--- src/rtl/mult_booth_if.sv ---
// mult_booth_if
//   Request/result bundle between the datapath control and the Booth
//   multiplier.
//   master : drives start/a_in/b_in, observes busy/done/hi/lo
//   slave  : the multiplier side
//   start  - request a multiply (honoured only while the multiplier is idle)
//   a_in   - multiplicand, signed two's complement
//   b_in   - multiplier, signed two's complement
//   busy   - operation in progress (RUN or DONE)
//   done   - one-cycle completion pulse; hi/lo valid from this cycle
//   hi/lo  - upper/lower half of the signed 2*WIDTH-bit product
interface mult_booth_if #(
  parameter int WIDTH = 32
);
  logic             start;
  logic [WIDTH-1:0] a_in;
  logic [WIDTH-1:0] b_in;
  logic             busy;
  logic             done;
  logic [WIDTH-1:0] hi;
  logic [WIDTH-1:0] lo;

  modport master (
    output start, a_in, b_in,
    input  busy, done, hi, lo
  );

  modport slave (
    input  start, a_in, b_in,
    output busy, done, hi, lo
  );
endinterface

--- src/rtl/mult_booth.sv ---
// mult_booth
//   Sequential signed WIDTH x WIDTH -> 2*WIDTH multiplier, radix-2 Booth.
//   One Booth step per clock; WIDTH steps per product.
//   Ports:
//     clk     - clock, all state on the rising edge
//     reset_n - asynchronous active-low reset
//     bus     - mult_booth_if slave (start, a_in, b_in, busy, done, hi, lo)
//   Timing: start sampled at edge E0, done high in the cycle after edge
//   E0+WIDTH, then back to IDLE. hi/lo hold until the next completion.
module mult_booth #(
  parameter int WIDTH = 32
) (
  input  logic         clk,
  input  logic         reset_n,
  mult_booth_if.slave  bus
);

  localparam int CW = $clog2(WIDTH) + 1;

  typedef enum logic [1:0] {
    IDLE = 2'd0,
    RUN  = 2'd1,
    DONE = 2'd2
  } state_t;

  state_t           state_reg;
  state_t           state_next;

  logic [WIDTH-1:0] m_reg;
  logic [WIDTH-1:0] q_reg;
  logic [WIDTH:0]   acc_reg;    // one guard bit so M = -2^(WIDTH-1) cannot overflow
  logic             qm1_reg;
  logic [CW-1:0]    count_reg;
  logic [WIDTH-1:0] hi_reg;
  logic [WIDTH-1:0] lo_reg;

  logic [WIDTH:0]   m_ext;
  logic [WIDTH:0]   sum;
  logic [WIDTH:0]   acc_shift;
  logic [WIDTH-1:0] q_shift;
  logic             last_step;

  // Booth step: add/subtract sign-extended M according to {Q[0], q_m1}.
  assign m_ext = {m_reg[WIDTH-1], m_reg};

  always_comb begin
    sum = acc_reg;
    case ({q_reg[0], qm1_reg})
      2'b01:   sum = acc_reg + m_ext;
      2'b10:   sum = acc_reg - m_ext;
      default: sum = acc_reg;
    endcase
  end

  // Arithmetic right shift of {ACC, Q, q_m1}; ACC MSB replicated.
  assign acc_shift = {sum[WIDTH], sum[WIDTH:1]};
  assign q_shift   = {sum[0], q_reg[WIDTH-1:1]};

  assign last_step = (count_reg == CW'(WIDTH - 1));

  // State register
  always_ff @(posedge clk or negedge reset_n) begin
    if (!reset_n) begin
      state_reg <= IDLE;
    end else begin
      state_reg <= state_next;
    end
  end

  // Next-state logic; start outside IDLE is simply not looked at
  always_comb begin
    state_next = state_reg;
    case (state_reg)
      IDLE:    if (bus.start) state_next = RUN;
      RUN:     if (last_step) state_next = DONE;
      DONE:    state_next = IDLE;
      default: state_next = IDLE;
    endcase
  end

  // Datapath
  always_ff @(posedge clk or negedge reset_n) begin
    if (!reset_n) begin
      m_reg     <= '0;
      q_reg     <= '0;
      acc_reg   <= '0;
      qm1_reg   <= 1'b0;
      count_reg <= '0;
      hi_reg    <= '0;
      lo_reg    <= '0;
    end else begin
      case (state_reg)
        IDLE: begin
          if (bus.start) begin
            m_reg     <= bus.a_in;
            q_reg     <= bus.b_in;
            acc_reg   <= '0;
            qm1_reg   <= 1'b0;
            count_reg <= '0;
          end
        end
        RUN: begin
          acc_reg   <= acc_shift;
          q_reg     <= q_shift;
          qm1_reg   <= q_reg[0];
          count_reg <= count_reg + CW'(1);
          // Final step: product is {ACC[WIDTH-1:0], Q} after this shift
          if (last_step) begin
            hi_reg <= acc_shift[WIDTH-1:0];
            lo_reg <= q_shift;
          end
        end
        default: ;
      endcase
    end
  end

  assign bus.busy = (state_reg == RUN) || (state_reg == DONE);
  assign bus.done = (state_reg == DONE);
  assign bus.hi   = hi_reg;
  assign bus.lo   = lo_reg;

endmodule
--- src/flat_wrapper.sv ---
// flat-port wrapper written by rule: the top's interface ports become plain ports
module mult_booth_flat 
#(
  parameter int WIDTH = 32
)
  (clk, reset_n, bus_start, bus_a_in, bus_b_in, bus_busy, bus_done, bus_hi, bus_lo);
  mult_booth_if #(.WIDTH(WIDTH)) bus_i ();
  input  logic clk;
  input  logic reset_n;
  input wire logic [$bits(bus_i.start)-1:0] bus_start;
  input wire logic [$bits(bus_i.a_in)-1:0] bus_a_in;
  input wire logic [$bits(bus_i.b_in)-1:0] bus_b_in;
  output wire logic [$bits(bus_i.busy)-1:0] bus_busy;
  output wire logic [$bits(bus_i.done)-1:0] bus_done;
  output wire logic [$bits(bus_i.hi)-1:0] bus_hi;
  output wire logic [$bits(bus_i.lo)-1:0] bus_lo;
  assign bus_i.start = bus_start;
  assign bus_i.a_in = bus_a_in;
  assign bus_i.b_in = bus_b_in;
  assign bus_busy = bus_i.busy;
  assign bus_done = bus_i.done;
  assign bus_hi = bus_i.hi;
  assign bus_lo = bus_i.lo;
  mult_booth #(.WIDTH(WIDTH)) u_core (.clk(clk), .reset_n(reset_n), .bus(bus_i));
endmodule
--- config.mk ---
export PLATFORM = ihp-sg13g2
export DESIGN_NAME = mult_booth_flat
export DESIGN_NICKNAME = d
export VERILOG_FILES = /design/src/rtl/mult_booth_if.sv /design/src/rtl/mult_booth.sv /design/src/flat_wrapper.sv
export SDC_FILE = /design/constraint.sdc
export NUM_CORES = 1
export LEC_CHECK = 0
export CORE_ASPECT_RATIO = 1.75
export CORE_MARGIN = 25
export CORE_UTILIZATION = 58
export DETAILED_ROUTE_END_ITERATION = 8
export DONT_BUFFER_PORTS = 1
export GPL_TIMING_DRIVEN = 0
export PLACE_DENSITY_LB_ADDON = 0.3
export SLEW_MARGIN = 20
export SYNTH_ARGS = -nofsm -noshare
export SYNTH_HDL_FRONTEND = slang
export SYNTH_SLANG_ARGS = --single-unit
--- constraint.sdc ---
create_clock -name clk -period 2.9 [get_ports clk]
set_input_delay 0.29 -clock clk [delete_from_list [all_inputs] [get_ports clk]]
set_output_delay 0.29 -clock clk [all_outputs]
set_load 0.005 [all_outputs]
==> flow_metrics.py <==
metrics = {
    "power_and_ir_drop": {
        "p_total_uw": 13650,
        "sw_frac_of_total": 0.3611,
        "power_frac_seq": 0.333,
        "peakVddDrop_v": 0.02154,
        "combPwrFrac": 0.487,
        "p_clk_frac": 0.180,
        "p_leak_uw": 0.7900,
        "power.density_nw_per_um2": 565.5,
        "p_int_uw": 8718,
        "p_sw_uw": 4928,
    },
    "clock_network": {
        "clk_latency_ps": 380,
        "root_buffer": "buf_8",
        "htreeDepth": 5,
        "path_clk_slew_ps": 30,
        "cts_buffers": 49,
        "tritoncts": "done",
        "clock-sinks": 169,
        "ctsLongestPathBuffers": 3,
    },
    "die": {
        "boundaryPins": 133,
        "die-area_um2": 56150,
        "rows": 64,
        "die_height_um": 295.3,
        "dieWidth_um": 190.2,
        "core_area_um2": 33790,
        "start_util": 0.5900,
        "tapCellCount": 0,
    },
    "sta": {
        "rsz0062_at_grt": "yes",
        "drv_fanout": 1,
        "min_period_over_period": 1.166,
        "final.setup.worst_slack_ps": -480.9,
        "period_minus_slack_ps": 3381,
        "clock.fmax_mhz": 295.8,
        "hold_viol_final": 0,
        "skew_ps": 20.15,
        "setup_viol": 22,
        "finalMaxSlewViolations": 0,
        "tightest_slew_ps": 374.3,
        "slew_headroom": 0.8507,
    },
    "routing": {
        "drt_iter0_markers": 1242,
        "route.metal4.wl_mm": 8.196,
        "avgViaCountPerCell": 7.078,
        "routed_wl_mm": 53.49,
        "wl_metal2_mm": 25.40,
        "routedWlPerCell_um": 32.72,
        "dr_wl_metal3_mm": 19.81,
        "postRouteAntennaNets": 0,
        "drc": 0,
        "vias": 11570,
        "drtPass1Iterations": 5,
    },
    "global_routing": {
        "overflow": 0,
        "grt_pass1_vias": 10550,
        "grt_antenna_before_repair": 0,
        "grt_usage": 0.1223,
        "grt_pass1_wl_mm": 78.27,
        "grt_max_degree": 170,
    },
    "finish": {
        "final_cells": 1635,
        "antenna_cells": 0,
        "fill_cells": 1493,
        "drive_gt1_frac": 0.1021,
        "area_growth_pct": 21.05,
        "num-nets-final": 1695,
    },
    "synthesis": {
        "yosys-top-cells-count": "o21ai_1 (184), dfrbpq_1 (169), nand2_1 (142)",
        "synth_seq_cells": 169,
        "ys_types": 33,
        "synth_area_um2": 19940,
        "post-synth-top-area-cell": "dfrbpq_1",
        "postSynthCellCount": 1363,
        "synth-seq-area-share": 0.4153,
        "syn_area_per_cell_um2": 14.63,
        "synth.top_cell.area_share": 0.4153,
        "yosysMostFrequentCell": "o21ai_1",
        "synth_warnings": 1,
        "synth_area_leaders": "dfrbpq_1 (42%), o21ai_1 (8.4%), xnor2_1 (5.5%)",
        "syn_nets": 1430,
        "yosys_most_used_dff": "dfrbpq_1",
    },
    "worst_setup_path": {
        "path_class": "flip-flop to flip-flop",
        "startpoint_type": "flip-flop",
        "cp-end-kind": "flip-flop",
        "arrival_ps": 3630,
        "cp.required_ps": 3150,
        "cp_max_fo": 8,
    },
    "placement": {
        "io_buffers": 0,
        "hpwl_mm": 37.62,
        "place_inst": 1446,
        "place.gp.congestion": 0.5211,
    },
    "status": {
        "status": "finished, violations left",
        "violations": "max-fanout violations, negative setup slack",
    },
    "hold_path": {
        "worst_hold_path_type": "input port to flip-flop",
    },
    "flow_run": {
        "maxCapViolations": 0,
    },
}
[placed cells by master, fill, tap and decap left out, types with 4 or more instances in the layout]
master         instances
a22oi_1               37
buf_4                  4
buf_16                25
dfrbpq_1             166
nor3_1                21
nand4_1               18
buf_8                 55
nor4_1                 4
nand3_1               42
nor2_2                11
nand3b_1              14
nor3_2                11
a221oi_1              19
a21o_1                29
or3_1                  9
xor2_1                29
o21ai_1              184
and3_1                 6
nor4_2                12
nor2_1                86
and2_1                54
mux2_1                50
buf_1                265
a21oi_1               86
a21oi_2               13
inv_1                 69
buf_2                 26
xnor2_1               76
nor2b_1               11
nand2_1              140
nand2b_1              14
or4_1                  9
dlygate4sd3_1         15
or2_1                 12
[area by class of cell]
class	count	area, µm²	area share
multi-input combinational	1006	10570	0.4381
clock inverter	9	48.99	0.002030
buffer	120	1165	0.04826
inverter	61	333.9	0.01383
sequential	169	8285	0.3433
clock buffer	49	1504	0.06232
timing repair buffer	221	2224	0.09217
[worst paths after layout]
path | startpoint | end | slack (ps) | cells past startpoint
max in group asynchronous | reset_n | u_core.m_reg[17]$_DFFE_PN0P_ | 2670 | 0
max | u_core.m_reg[6]$_DFFE_PN0P_ | u_core.acc_reg[27]$_DFFE_PN0P_ | -480 | 25
min reg2reg | u_core.bus.hi[13]$_DFFE_PN0P_ | u_core.bus.hi[13]$_DFFE_PN0P_ | 300 | 2
min in group asynchronous | reset_n | u_core.bus.lo[8]$_DFFE_PN0P_ | 20 | 0
min | bus_a_in[10] | u_core.m_reg[10]$_DFFE_PN0P_ | 10 | 2
max reg2reg | u_core.m_reg[6]$_DFFE_PN0P_ | u_core.acc_reg[27]$_DFFE_PN0P_ | -480 | 25
[metal layers]
metal,global-route usage,part of all wire
Metal4,0.03000,0.15
Metal3,0.1587,0.37
Metal2,0.3208,0.47
Metal5,0,0.0016
[power by group through the flow]
| stage | clock (µW) | sequential (µW) | combinational (µW) |
|---|---|---|---|
| CTS | 2450 | 4550 | 6120 |
| floorplan | 0 | 4440 | 3960 |
| global route | 2560 | 4610 | 7140 |
| finish | 2450 | 4550 | 6640 |
| detailed placement | 0 | 4550 | 5200 |
| global placement | 0 | 4540 | 4890 |
[kinds of logic (layout without fill, tap and decap cells)]
kind of cell / after synthesis / count (layout) / share of synthesized area
AOI/OAI and AO/OA: 369 / 369 / 0.1827
xor gates and xnor gates: 105 / 105 / 0.07645
buffers and inverters: 188 / 460 / 0.06662
DFF: 169 / 169 / 0.4153
muxes: 50 / 50 / 0.04550
and+or+nand+nor: 482 / 482 / 0.2135
[metrics by stage]
| stage | setup WS, ps | utilization | cell area, µm² | TNS (ps) | hold slack [ps] |
|---|---|---|---|---|---|
| after floorplan | 60.12 | - | 19940 | 0 | 270.2 |
| after global placement | -747.9 | 0.5900 | 19940 | -10390 | 283.2 |
| after detailed placement | -1350 | 0.6079 | 20540 | -31040 | 289.2 |
| after CTS | -234.2 | 0.7022 | 23730 | -2871 | 0.8879 |
| after global routing | -599.5 | 0.7142 | 24140 | -11040 | 6.801 |
| final | -480.9 | 0.7142 | 24140 | -7635 | 10.62 |
[repair_timing]
item / CTS / global route
hold buffers: 6 / 9
pin swaps: 76 / 60
setup buffers: 105 / 30
hold endpoints to repair: 6 / 9
resized for setup: 115 / 22
endpoints found under the setup margin: 46 / 27
[critical path, stage by stage (launching register included)]
cell,delay [ps]
dfrbpq_1,170
buf_2,90
nor4_2,140
buf_1,140
nand4_1,130
buf_2,130
buf_8,90
buf_16,70
nor4_2,230
nor2_2,100
xor2_1,170
a21oi_2,130
nor4_2,200
a22oi_1,120
o21ai_1,60
buf_2,110
o21ai_1,90
o21ai_1,140
buf_2,120
a22oi_1,80
nor3_2,150
a21o_1,150
a21oi_2,70
o21ai_1,140
a21oi_2,110
o21ai_1,100
Power figures use the tool's default switching activity.
